==> config.mk <==
export PLATFORM = ihp-sg13g2
export DESIGN_NAME = instr_prefetch_queue_flat
export DESIGN_NICKNAME = d
export VERILOG_FILES = /design/src/rtl/instr_prefetch_queue_pkg.sv /design/src/rtl/instr_prefetch_queue_if.sv /design/src/rtl/instr_prefetch_queue_fetch_fifo.sv /design/src/rtl/instr_prefetch_queue.sv /design/src/flat_wrapper.sv
export SDC_FILE = /design/constraint.sdc
export NUM_CORES = 1
export LEC_CHECK = 0
export BUFFER_PORTS_ARGS = -buffer_cell sg13g2_buf_2
export CAP_MARGIN = 40
export CORE_UTILIZATION = 35
export DETAILED_ROUTE_END_ITERATION = 8
export GPL_ROUTABILITY_DRIVEN = 0
export GPL_TIMING_DRIVEN = 0
export PLACE_DENSITY_LB_ADDON = 0.2
export RECOVER_POWER = 50
export SLEW_MARGIN = 20
export SYNTH_ARGS = -nofsm -noshare
export SYNTH_HDL_FRONTEND = slang
export SYNTH_SLANG_ARGS = --single-unit
export TNS_END_PERCENT = 30
==> constraint.sdc <==
create_clock -name clk -period 2.8 [get_ports clk]
set_clock_uncertainty 0.05 [all_clocks]
set_input_delay 0.14 -clock clk [delete_from_list [all_inputs] [get_ports clk]]
set_output_delay 0.14 -clock clk [all_outputs]
set_load 0.05 [all_outputs]
==> src/rtl/instr_prefetch_queue_pkg.sv <==
// Shared types and constants for the instruction prefetch queue.
//   PC_W / INS_W : fetch address and instruction widths
//   DEPTH        : prefetch FIFO entries (power of two, >= 2)
//   fetch_entry_t: one buffered {pc, instr} pair
//   fetch_state_e: fetch FSM states
package instr_prefetch_queue_pkg;
  localparam int PC_W    = 9;
  localparam int INS_W   = 32;
  localparam int DEPTH   = 4;
  localparam int PTR_W   = $clog2(DEPTH);
  localparam int CNT_W   = $clog2(DEPTH) + 1;
  localparam int PC_STEP = 4;

  typedef struct packed {
    logic [PC_W-1:0]  pc;
    logic [INS_W-1:0] instr;
  } fetch_entry_t;

  typedef enum logic [1:0] {F_IDLE, F_WAIT, F_DISCARD} fetch_state_e;
endpackage

==> src/rtl/instr_prefetch_queue_if.sv <==
// Bus bundle of the prefetch queue: redirect input, instruction-memory
// read port and the IF/ID output port.
//   master : the prefetch queue side
//   slave  : the environment side (memory, EX redirect, IF/ID consumer)
//
// Handshakes:
//   memory : mem_req_o/mem_addr_o are held stable until mem_gnt_i is seen
//            high in the same cycle; the single matching mem_rvalid_i /
//            mem_rdata_i arrives at least one cycle after the grant.
//   output : an entry transfers on every clock edge where out_valid_o and
//            out_ready_i are both high; while out_valid_o is high and
//            out_ready_i low the head fields do not change.
interface instr_prefetch_queue_if;
  import instr_prefetch_queue_pkg::*;

  logic             flush_i;
  logic [PC_W-1:0]  redirect_pc_i;
  logic             mem_req_o;
  logic [PC_W-1:0]  mem_addr_o;
  logic             mem_gnt_i;
  logic             mem_rvalid_i;
  logic [INS_W-1:0] mem_rdata_i;
  logic             out_valid_o;
  logic [PC_W-1:0]  out_pc_o;
  logic [INS_W-1:0] out_instr_o;
  logic             out_ready_i;

  modport master (
    input  flush_i, redirect_pc_i, mem_gnt_i, mem_rvalid_i, mem_rdata_i, out_ready_i,
    output mem_req_o, mem_addr_o, out_valid_o, out_pc_o, out_instr_o
  );

  modport slave (
    output flush_i, redirect_pc_i, mem_gnt_i, mem_rvalid_i, mem_rdata_i, out_ready_i,
    input  mem_req_o, mem_addr_o, out_valid_o, out_pc_o, out_instr_o
  );
endinterface

==> src/rtl/instr_prefetch_queue_fetch_fifo.sv <==
// Synchronous FIFO of fetch entries.
//   clk, reset   : clock, synchronous active-high reset
//   clear        : empties the FIFO (pointers and count to zero)
//   push, push_data : write one entry at the tail
//   pop          : drop the head entry
//   count_o      : occupancy
//   head_o       : entry at the head (registered storage)
// The caller never pushes into a full FIFO nor pops an empty one.
module instr_prefetch_queue_fetch_fifo
  import instr_prefetch_queue_pkg::*;
(
  input  logic             clk,
  input  logic             reset,
  input  logic             clear,
  input  logic             push,
  input  fetch_entry_t     push_data,
  input  logic             pop,
  output logic [CNT_W-1:0] count_o,
  output fetch_entry_t     head_o
);

  fetch_entry_t     mem_q [DEPTH];
  logic [PTR_W-1:0] wr_ptr_q, wr_ptr_d;
  logic [PTR_W-1:0] rd_ptr_q, rd_ptr_d;
  logic [CNT_W-1:0] count_q, count_d;

  // Pointers wrap naturally because DEPTH is a power of two.
  always_comb begin
    wr_ptr_d = wr_ptr_q + PTR_W'(push);
    rd_ptr_d = rd_ptr_q + PTR_W'(pop);
    count_d  = count_q + CNT_W'(push) - CNT_W'(pop);
    if (clear) begin
      wr_ptr_d = '0;
      rd_ptr_d = '0;
      count_d  = '0;
    end
  end

  always_ff @(posedge clk) begin
    if (reset) begin
      wr_ptr_q <= '0;
      rd_ptr_q <= '0;
      count_q  <= '0;
    end else begin
      wr_ptr_q <= wr_ptr_d;
      rd_ptr_q <= rd_ptr_d;
      count_q  <= count_d;
    end
  end

  // Payload storage carries no reset; validity is tracked by count_q.
  always_ff @(posedge clk) begin
    if (push && !clear) mem_q[wr_ptr_q] <= push_data;
  end

  assign count_o = count_q;
  assign head_o  = mem_q[rd_ptr_q];

endmodule

==> src/rtl/instr_prefetch_queue.sv <==
// Fetch-stage front end. Issues one instruction-memory read at a time,
// buffers returned {pc, instr} pairs in a small FIFO and presents the head
// to the IF/ID register. A flush redirects fetch and discards any read in
// flight.
//   clk, reset : clock, synchronous active-high reset
//   bus        : instr_prefetch_queue_if.master (redirect, memory, output)
//   fetch_pc_o : next address to request (debug)
//   count_o    : FIFO occupancy (debug)
//   state_o    : fetch FSM state (debug)
module instr_prefetch_queue
  import instr_prefetch_queue_pkg::*;
(
  input  logic                   clk,
  input  logic                   reset,
  instr_prefetch_queue_if.master bus,
  output logic [PC_W-1:0]        fetch_pc_o,
  output logic [CNT_W-1:0]       count_o,
  output fetch_state_e           state_o
);

  fetch_state_e     state_q, state_d;
  logic [PC_W-1:0]  fetch_pc_q, fetch_pc_d;
  logic [PC_W-1:0]  req_pc_q, req_pc_d;
  // High for the first cycle after reset; keeps the request quiet then.
  logic             init_q, init_d;

  logic             mem_req;
  logic             push, pop, out_valid;
  logic [CNT_W-1:0] count;
  fetch_entry_t     head, push_data;

  assign push_data = '{pc: req_pc_q, instr: bus.mem_rdata_i};

  instr_prefetch_queue_fetch_fifo u_fifo (
    .clk       (clk),
    .reset     (reset),
    .clear     (bus.flush_i),
    .push      (push),
    .push_data (push_data),
    .pop       (pop),
    .count_o   (count),
    .head_o    (head)
  );

  assign out_valid = !reset && (count != '0);
  // Flush wins over a same-cycle pop; the FIFO is being cleared anyway.
  assign pop       = out_valid && bus.out_ready_i && !bus.flush_i;

  always_comb begin
    state_d    = state_q;
    fetch_pc_d = fetch_pc_q;
    req_pc_d   = req_pc_q;
    init_d     = 1'b0;
    mem_req    = 1'b0;
    push       = 1'b0;

    case (state_q)
      F_IDLE: begin
        // Registered count only: a pop this cycle does not free a slot yet,
        // which guarantees the returning data always finds room.
        mem_req = !reset && !init_q && !bus.flush_i && (count < CNT_W'(DEPTH));
        if (mem_req && bus.mem_gnt_i) begin
          req_pc_d   = fetch_pc_q;
          fetch_pc_d = fetch_pc_q + PC_W'(PC_STEP);
          state_d    = F_WAIT;
        end
      end
      F_WAIT: begin
        if (bus.flush_i) begin
          // Data arriving in the flush cycle is simply dropped.
          state_d = bus.mem_rvalid_i ? F_IDLE : F_DISCARD;
        end else if (bus.mem_rvalid_i) begin
          push    = 1'b1;
          state_d = F_IDLE;
        end
      end
      F_DISCARD: begin
        // The stale read completes here; a further flush only moves fetch_pc.
        if (bus.mem_rvalid_i) state_d = F_IDLE;
      end
      default: state_d = F_IDLE;
    endcase

    if (bus.flush_i) fetch_pc_d = {bus.redirect_pc_i[PC_W-1:2], 2'b00};
  end

  always_ff @(posedge clk) begin
    if (reset) begin
      state_q    <= F_IDLE;
      fetch_pc_q <= '0;
      req_pc_q   <= '0;
      init_q     <= 1'b1;
    end else begin
      state_q    <= state_d;
      fetch_pc_q <= fetch_pc_d;
      req_pc_q   <= req_pc_d;
      init_q     <= init_d;
    end
  end

  assign bus.mem_req_o   = mem_req;
  assign bus.mem_addr_o  = reset ? '0 : fetch_pc_q;
  assign bus.out_valid_o = out_valid;
  assign bus.out_pc_o    = out_valid ? head.pc : '0;
  assign bus.out_instr_o = out_valid ? head.instr : '0;

  assign fetch_pc_o = reset ? '0 : fetch_pc_q;
  assign count_o    = reset ? '0 : count;
  assign state_o    = reset ? F_IDLE : state_q;

endmodule

==> src/flat_wrapper.sv <==
// flat-port wrapper written by rule: the top's interface ports become plain ports
module instr_prefetch_queue_flat import instr_prefetch_queue_pkg::*;
  (clk, reset, fetch_pc_o, count_o, state_o, bus_flush_i, bus_redirect_pc_i, bus_mem_gnt_i, bus_mem_rvalid_i, bus_mem_rdata_i, bus_out_ready_i, bus_mem_req_o, bus_mem_addr_o, bus_out_valid_o, bus_out_pc_o, bus_out_instr_o);
  instr_prefetch_queue_if bus_i ();
  input  logic clk;
  input  logic reset;
  output logic [PC_W-1:0] fetch_pc_o;
  output logic [CNT_W-1:0] count_o;
  output fetch_state_e state_o;
  input wire logic [$bits(bus_i.flush_i)-1:0] bus_flush_i;
  input wire logic [$bits(bus_i.redirect_pc_i)-1:0] bus_redirect_pc_i;
  input wire logic [$bits(bus_i.mem_gnt_i)-1:0] bus_mem_gnt_i;
  input wire logic [$bits(bus_i.mem_rvalid_i)-1:0] bus_mem_rvalid_i;
  input wire logic [$bits(bus_i.mem_rdata_i)-1:0] bus_mem_rdata_i;
  input wire logic [$bits(bus_i.out_ready_i)-1:0] bus_out_ready_i;
  output wire logic [$bits(bus_i.mem_req_o)-1:0] bus_mem_req_o;
  output wire logic [$bits(bus_i.mem_addr_o)-1:0] bus_mem_addr_o;
  output wire logic [$bits(bus_i.out_valid_o)-1:0] bus_out_valid_o;
  output wire logic [$bits(bus_i.out_pc_o)-1:0] bus_out_pc_o;
  output wire logic [$bits(bus_i.out_instr_o)-1:0] bus_out_instr_o;
  assign bus_i.flush_i = bus_flush_i;
  assign bus_i.redirect_pc_i = bus_redirect_pc_i;
  assign bus_i.mem_gnt_i = bus_mem_gnt_i;
  assign bus_i.mem_rvalid_i = bus_mem_rvalid_i;
  assign bus_i.mem_rdata_i = bus_mem_rdata_i;
  assign bus_i.out_ready_i = bus_out_ready_i;
  assign bus_mem_req_o = bus_i.mem_req_o;
  assign bus_mem_addr_o = bus_i.mem_addr_o;
  assign bus_out_valid_o = bus_i.out_valid_o;
  assign bus_out_pc_o = bus_i.out_pc_o;
  assign bus_out_instr_o = bus_i.out_instr_o;
  instr_prefetch_queue u_core (.clk(clk), .reset(reset), .bus(bus_i), .fetch_pc_o(fetch_pc_o), .count_o(count_o), .state_o(state_o));
endmodule
# --- Word-level counts from Yosys, hierarchy flattened ---
# Memory sizes are Yosys's and may differ from the RTL's. A register that Yosys moved wholly into a read port is not among the register bits.
# Cells that the tools add are included.
totals:
  regBits: 28
  latch_bits: 0
  mem_bits_rw: 164
  mem_bits_ro: 0
  output_inout_bits: 66
  n_memories: 1
mem_list:
  columns: ["name", "words", "width", "rd", "rd_clocked_by_memory_dff", "write_ports", "line_no", "source"]
  rows:
  - ["u_core.u_fifo.mem_q", 4, 41, 1, 1, 1, "instr_prefetch_queue_fetch_fifo.sv:22", "fetch_entry_t mem_q [DEPTH];"]
op_classes:
  add_sub_neg: 5
  mul: 0
  n_div: 0
  order_cmp: 1
  eq_ne: 3
  shifts: 0
  muxes: 21
  bitwise_logic: 0
  n_reduce_logical: 18
op_table:
  columns: ["cell", "count"]
  rows:
  - ["$mux 9", 5]
  - ["$mux 32", 1]
  - ["$mux 2", 6]
  - ["$add 9x3->9 const B", 1]
  - ["$logic_and 1x1->1", 8]
  - ["$mux 1", 7]
  - ["$pmux 2 s3", 1]
  - ["$add 2x1->2", 2]
  - ["$reduce_and 2->1", 2]
  - ["$reduce_bool 2->1", 2]
  - ["$add 3x1->3", 1]
  - ["$logic_not 1->1", 3]
  - ["$lt 3x3->1 const B", 1]
  - ["$mux 3", 1]
  - ["$reduce_bool 3->1", 1]
  - ["$sub 3x1->3", 1]
  - ["$eq 2x1->1 const B", 1]
  - ["$eq 2x2->1 const B", 1]
  - ["$logic_not 2->1", 1]
  - ["$ne 2x1->1 const B", 1]
  - ["$reduce_or 2->1", 1]

# --- Depth between registers and ports, before layout ---
# Gate-level depths: netlist (run 1).
depth:
  depth_word: 8
  depth_mapped: 7

# --- Hierarchy ---
# A second synthesis (run 1) with hierarchy kept.
unflattened:
  cells_unflattened: 611
  hier_area_um2: 15908.5
by_module_without_submodules:
  columns: ["mod", "instances", "cells_each", "area_each_um2", "seq_area_each_um2"]
  rows:
  - ["instr_prefetch_queue_fetch_fifo", 1, 441, 13686.0, 8377.1]
  - ["instr_prefetch_queue", 1, 170, 2222.5, 832.8]

# --- Worst setup path before layout (run 1) ---
# Ideal clock, no wire load.
synth_timing:
  path_type: "register to output"
  startpoint: "reg, netlist name u_core.u_fifo.rd_ptr_q[0]"
  endpoint: "out bus_out_instr_o[29]"
  arrival_ns: 1.081
  t_required_ns: 2.610
  slack_ns: 1.529
  stages_incl_launch_ff: 5
  path_buffers: 2
  path_cell_list: "dfrbpq_1 -> buf_1 -> buf_1 -> mux4_1 -> and2_1"
synth_lines:
  columns: ["element", "line_no", "source"]
  rows:
  - ["end: declaration", "flat_wrapper.sv:20", "output wire logic [$bits(bus_i.out_instr_o)-1:0] bus_out_instr_o;"]

# --- Worst setup path after layout (run 1) ---
layout_timing:
  startpoint: "reg u_core.state_q[0]"
  endpoint: "mem u_core.u_fifo.mem_q[1][36] in the netlist's numbering"
layout_via:
  elab_chain_cells: 5
layout_lines:
  columns: ["element", "line_no", "source"]
  rows:
  - ["start: declaration", "instr_prefetch_queue.sv:21", "fetch_state_e state_q, state_d;"]
  - ["start signal: assignment", "instr_prefetch_queue.sv:94", "state_q <= state_d;"]
  - ["$eq 2x1->1", "instr_prefetch_queue.sv:57", "case (state_q)"]
  - ["$mux 1", "instr_prefetch_queue.sv:57", null]
  - ["$logic_and 1x1->1", "instr_prefetch_queue_fetch_fifo.sv:53", "if (push && !clear) mem_q[wr_ptr_q] <= push_data;"]
  - ["$mux 1", "instr_prefetch_queue_fetch_fifo.sv:53", null]
  - ["$mux 1 (not written as such)", "instr_prefetch_queue_fetch_fifo.sv:53", null]
  - ["end: declaration", "instr_prefetch_queue_fetch_fifo.sv:22", null]
# Every way passes these cells.

==> impl_results.md, run 1 <==
- Crit path DAT: 2.55 ns
- Clock slew at reported path FFs: 0.03 ns
- Routed wire length: 28500 µm
- Warnings from Yosys: 1
- Largest net degree at the start of global routing: 17
- Ratio of cells with drive above 1 in the final layout: 13.7%
- First-pass GRT wire length: 43300 µm
- Hold-fix buffers, CTS: 43
- Compound-Gate Fraction of Synth Area: 1.54%
- Outcome: finished, violations left
- XOR/XNOR Fraction of Synth Area: 0.760%
- Rows: 54
- Max-fanout violation count: 1
- Type of the worst min-delay path: input port to register
- Post-synthesis sequential area ratio: 57.7%
- Fin util: 46.9%
- CTS H-Tree Depth: 5
- CTS sink cnt: 180
- TritonCTS buffer count: 49
- Final min period: 2.35 ns
- Post-CTS Setup Inserts: 0
- Startpoint class of the critical path: register
- Layout Nets: 1061
- Avg Inst Size Synth: 25.5 µm²
- Most frequent cells in the layout: dfrbpq_1, tiehi, mux2_1
- Routed Antenna Nets: 0
- R2R Setup Slk: 0.45 ns
- Leak: 1530 nW
- Max IR drop VDD: 3380 µV
- Initial antenna violation count: 0
- I/O pins: 113
- Post-synth design cell area: 15300 µm²
- Flop and latch count out of synthesis: 180
- Setup TNS: 0 ns
- Post-synthesis simple-gate area fraction: 7.42%
- Clk buf depth: 3
- Tapcell Cnt: 0
- Relative slew margins: 81.8%
- Period utilization: 83.9%
- Die height: 244 µm
- Maximum operating frequency: 426 MHz
- Fin. max-slew vios: 0
- CTS tree: done
- Remaining DRCs: 0
- TritonRoute pass-1 iters: 4
- Post-Synthesis Cells: 598
- Worst skew pair latency: 0.37 ns
- Grt ovf: 0
- CTS root buffer: buf_8
- Max-cap violations: 0
- CP Max Fanout: 8
- Buffers on Ports: 103
- Final Hold Viols: 0
- CP Class: register to register
- Post-detail-place hpwl: 20900 µm
- Gr usage total: 6.47%
- Die ar.: 59500 µm²
- Cts repair resizes: 0
- Setup violations, final: 0
- Yosys cell types: 29
- RSZ-0062 raised after global routing: no
- Worst endpoint required time: 3.00 ns
- Largest family of logic cells by synthesized area: multiplexers
- Core Box Area: 42500 µm²
- Mux cell area share after synthesis: 28.6%
- Starting Density: 35.9%
- Vias in the first global route: 6112
- Measured slew at the worst slew-check pin: 0.455 ns
- Area grow syn2layout: 30.4%
- Vias/cell: 5.25
- Vias: 5376
- PD cells: 327 nW/µm²
- Ys flop type: dfrbpq_1
- Die Wd: 244 µm
- Routed len/inst: 27.8 µm
- Failing checks: fanout limit
- Crit end category: register
- Iter 0 DRT Violations: 159
- Diodes inserted: 0
## sequential cells by signal (all words and copies together), names as in the netlist
signal and cells:
u_core.u_fifo.mem_q 156, u_core.u_fifo.rd_ptr_q 2, u_core.state_q 2, u_core.u_fifo.wr_ptr_q 2
u_core.init_q 1, u_core.fetch_pc_q 7, u_core.u_fifo.count_o 3, u_core.req_pc_q 7
## synth_stat cells, types with 6 or more instances
library cell	number	area, µm²
dfrbpq_1	180	8820
mux2_1	159	2880
and2_1	40	363
mux4_1	39	1490
buf_1	30	218
nand2_1	21	152
nor2_1	21	152
a21oi_1	16	145
buf_2	15	136
nor2b_1	13	118
buf_4	7	102
inv_1	7	38.1
xnor2_1	6	87.1
## metal layers
layer | up-vias | wire (µm) | track usage (%)
Metal1 | 2980 | - | -
Metal2 | 2384 | 15200 | 15.4
Metal3 | 12 | 13300 | 10.9
Metal4 | 0 | 38 | 0
Metal5 | - | 0 | 0
## worst paths after layout
check / from / to / cells after the start
min reg2reg: u_core.u_fifo.mem_q[2][31] / u_core.u_fifo.mem_q[2][31] / 1
max: u_core.state_q[0] / u_core.u_fifo.mem_q[1][36] / 10
max reg2reg: u_core.state_q[0] / u_core.u_fifo.mem_q[1][36] / 10
min: bus_flush_i / u_core.fetch_pc_q[8] / 5
## worst max-delay path, stage by stage, from the launching register on
cell and delay [ns]:
dfrbpq_1 0.24, nand3b_1 0.12, buf_1 0.11, dlygate4sd2_1 0.25, buf_1 0.17, nor4_2 0.24
buf_8 0.15, buf_1 0.26, buf_8 0.16, buf_1 0.26, mux2_1 0.22
## power by group
part | switching, mW | internal (mW)
Combinational | 0.133 | 0.188
Sequential | 0.0356 | 3.62
Clock | 0.834 | 1.71
Total | 1.00 | 5.52
## layout make-up
cell class / instances / area [µm²]
inverter: 7 / 38.1
clock inverter: 12 / 65.3
sequential: 180 / 8820
tie: 186 / 1350
multi-input combinational: 353 / 5820
fill: 2448 / 22600
timing repair buffer: 181 / 1850
clock buffer: 49 / 1500
buffer: 56 / 479
## metrics by stage
| stage | setup WS, ns | hold WS [ns] | instance area, µm² | total power, mW | instances |
|---|---|---|---|---|---|
| 2_1_floorplan | 1.53 | 0.122 | 16600 | 3.89 | 782 |
| 3_3_place_gp | 1.21 | 0.198 | 17500 | 3.97 | 885 |
| 3_5_place_dp | 0.519 | 0.199 | 17800 | 3.97 | 920 |
| 4_1_cts | 0.483 | 0.0412 | 20100 | 6.57 | 1024 |
| 5_1_grt | 0.225 | 0.0596 | 19900 | 6.73 | 1024 |
| 6_report | 0.450 | 0.0674 | 19900 | 6.52 | 1024 |
## logic make-up after synthesis
logic type / after synthesis
muxes: 198
DFF: 180
and+or+nand+nor: 122
buffers and inverters: 63
AOI/OAI and AO/OA: 25
xor gates and xnor gates: 8
other: 2
Power figures use the tool's default switching activity.
==> run 2, diff against run 1 <==
==> constraint.sdc (replaced) <==
create_clock -name clk -period 2.1 [get_ports clk]
set_clock_uncertainty 0.05 [all_clocks]
set_input_delay 0.105 -clock clk [delete_from_list [all_inputs] [get_ports clk]]
set_output_delay 0.105 -clock clk [all_outputs]
set_load 0.05 [all_outputs]
==> run 2 against run 1 <==
Final cell count hardly changed. Clock power increased by 33%. Register-to-register slack lost 0.27 ns. Critical path type unchanged. Largest cell class unchanged. The flow still finishes with violations (fanout limit).
==> impl_results.md, run 2 (synthesized netlist as in run 1, its figures left out) <==
- Grt ovf: 0
- Layout Nets: 1062
- Vias in the first global route: 6117
- WHS Path Cells: 5
- Worst reg-to-reg path cell count: 10
- Inst Count DP: 920
- Iter 0 DRT Violations: 156
- Reg-to-reg critical path startpoint: u_core.state_q[0]
- CP Class: register to register
- Startpoint class of the critical path: register
- Routed Antenna Nets: 0
- Die height: 244 µm
- Routed len/inst: 27.8 µm
- Max-cap violations: 0
- Type of the worst min-delay path: input port to register
- CTS sink cnt: 180
- Maximum operating frequency: 521 MHz
- Setup violations, final: 0
- CTS root buffer: buf_8
- Die ar.: 59500 µm²
- Worst skew pair latency: 0.37 ns
- Tapcell Cnt: 0
- Setup ws final: 0.181 ns
- Initial antenna violation count: 0
- Most frequent cells in the layout: dfrbpq_1, tiehi, mux2_1
- Gr usage total: 6.47%
- Diodes inserted: 0
- Ratio of cells with drive above 1 in the final layout: 15.3%
- Fin. max-slew vios: 0
- Top reg by flops: u_core.u_fifo.mem_q
- RSZ-0062 raised after global routing: no
- Failing checks: fanout limit
- Leak: 1530 nW
- Die Wd: 244 µm
- R2R Setup Slk: 0.18 ns
- Clock slew at reported path FFs: 0.03 ns
- Setup TNS: 0 ns
- Final min period: 1.92 ns
- Final Hold Viols: 0
- Largest registers: u_core.u_fifo.mem_q: 156 flops, u_core.fetch_pc_q: 7 flops, u_core.req_pc_q: 7 flops
- CTS tree: done
- Max reg flops: 156
- Max-fanout violation count: 1
- Fin cells: 1025
- CP Max Fanout: 8
- Placed instance area: 17800 µm²
- PD cells: 434 nW/µm²
- Post-CTS Setup Inserts: 0
- Area grow syn2layout: 31.1%
- Minimum hold slack: 0.0440 ns
- Max IR drop VDD: 4500 µV
- Worst endpoint required time: 2.30 ns
- Post-detail-place hpwl: 20900 µm
- Crit end category: register
- Buffers on Ports: 103
- Hold Crit Endpoint: u_core.fetch_pc_q[8]
- CTS H-Tree Depth: 5
- Worst r2r dst: u_core.u_fifo.mem_q[1][36]
- First-pass GRT wire length: 43300 µm
- Period utilization: 91.4%
- Starting Density: 35.9%
- Dpl ws: -0.181 ns
- Routed wire length: 28500 µm
- Fin util: 47.1%
- Rows: 54
- Worst hold path startpoint: bus_flush_i
- Vias: 5393
- Outcome: finished, violations left
- TritonRoute pass-1 iters: 4
- Measured slew at the worst slew-check pin: 0.412 ns
- Pwr Total: 8.70 mW
- Relative slew margins: 83.6%
- Vias/cell: 5.26
- Largest net degree at the start of global routing: 17
- TritonCTS buffer count: 49
- I/O pins: 113
- Remaining DRCs: 0
- Finished Cell Area: 20000 µm²
- Crit path DAT: 2.12 ns
- Clk buf depth: 3
- Core Box Area: 42500 µm²
[run 2: cell types whose count changed in the layout (fill, tap and decap cells not counted)]
cell / delta
buf_1: -13
buf_2: +9
buf_4: +4
buf_8: +1
dlygate4sd2_1: -1
dlygate4sd3_1: +1
nor2_1: -1
nor2_2: +1
nor4_1: -2
nor4_2: +2
[run 2: how the worst max path moves through the flow]
stage,startpoint,depth (start not counted),slack (ns),endpoint
final,u_core.state_q[0],10,0.18,u_core.u_fifo.mem_q[1][36]
after global routing,u_core.state_q[0],10,0.01,u_core.u_fifo.mem_q[1][36]
after CTS,u_core.state_q[0],10,0.006,u_core.u_fifo.mem_q[0][39]
after detailed placement,u_core.state_q[0],10,-0.18,u_core.u_fifo.mem_q[1][39]
after global placement,u_core.u_fifo.rd_ptr_q[0],5,0.54,bus_out_instr_o[29]
after floorplan,u_core.u_fifo.rd_ptr_q[0],4,0.86,bus_out_instr_o[29]
[run 2: area by class of cell]
type	count	area (µm²)
Fill cell	2438	22500
Sequential cell	180	8820
Multi-Input combinational cell	353	5850
Timing Repair Buffer	182	1890
Clock buffer	49	1500
Tie cell	186	1350
Buffer	56	512
Clock inverter	12	65.3
Inverter	7	38.1
[run 2: power breakdown]
group / switching [mW] / internal [mW]
clock network: 1.11 / 2.28
registers: 0.0477 / 4.83
logic: 0.178 / 0.252
total: 1.34 / 7.36
[run 2: repair_timing]
| item | 4_1_cts | 5_1_grt |
|---|---|---|
| setup endpoints to repair | 16 | 61 |
| cloned | 0 | 0 |
| hold buffers | 44 | 0 |
| resized for setup | 3 | 9 |
| hold endpoints to repair | 140 | 0 |
| pin swaps | 0 | 0 |
[run 2: metal layers]
metal   routed length, µm  track usage, %  vias up
Metal1                  -               -     2982
Metal2              15100            15.4     2387
Metal3              13300            10.9       22
Metal4                 99               0        2
Metal5                  9               0        -
[run 2: worst max-delay path: stages (launching register included)]
cell,delay [ns]
dfrbpq_1,0.24
nand3b_1,0.12
buf_1,0.14
buf_4,0.10
buf_1,0.15
nor4_2,0.24
buf_8,0.15
buf_4,0.14
buf_8,0.10
buf_2,0.17
mux2_1,0.20
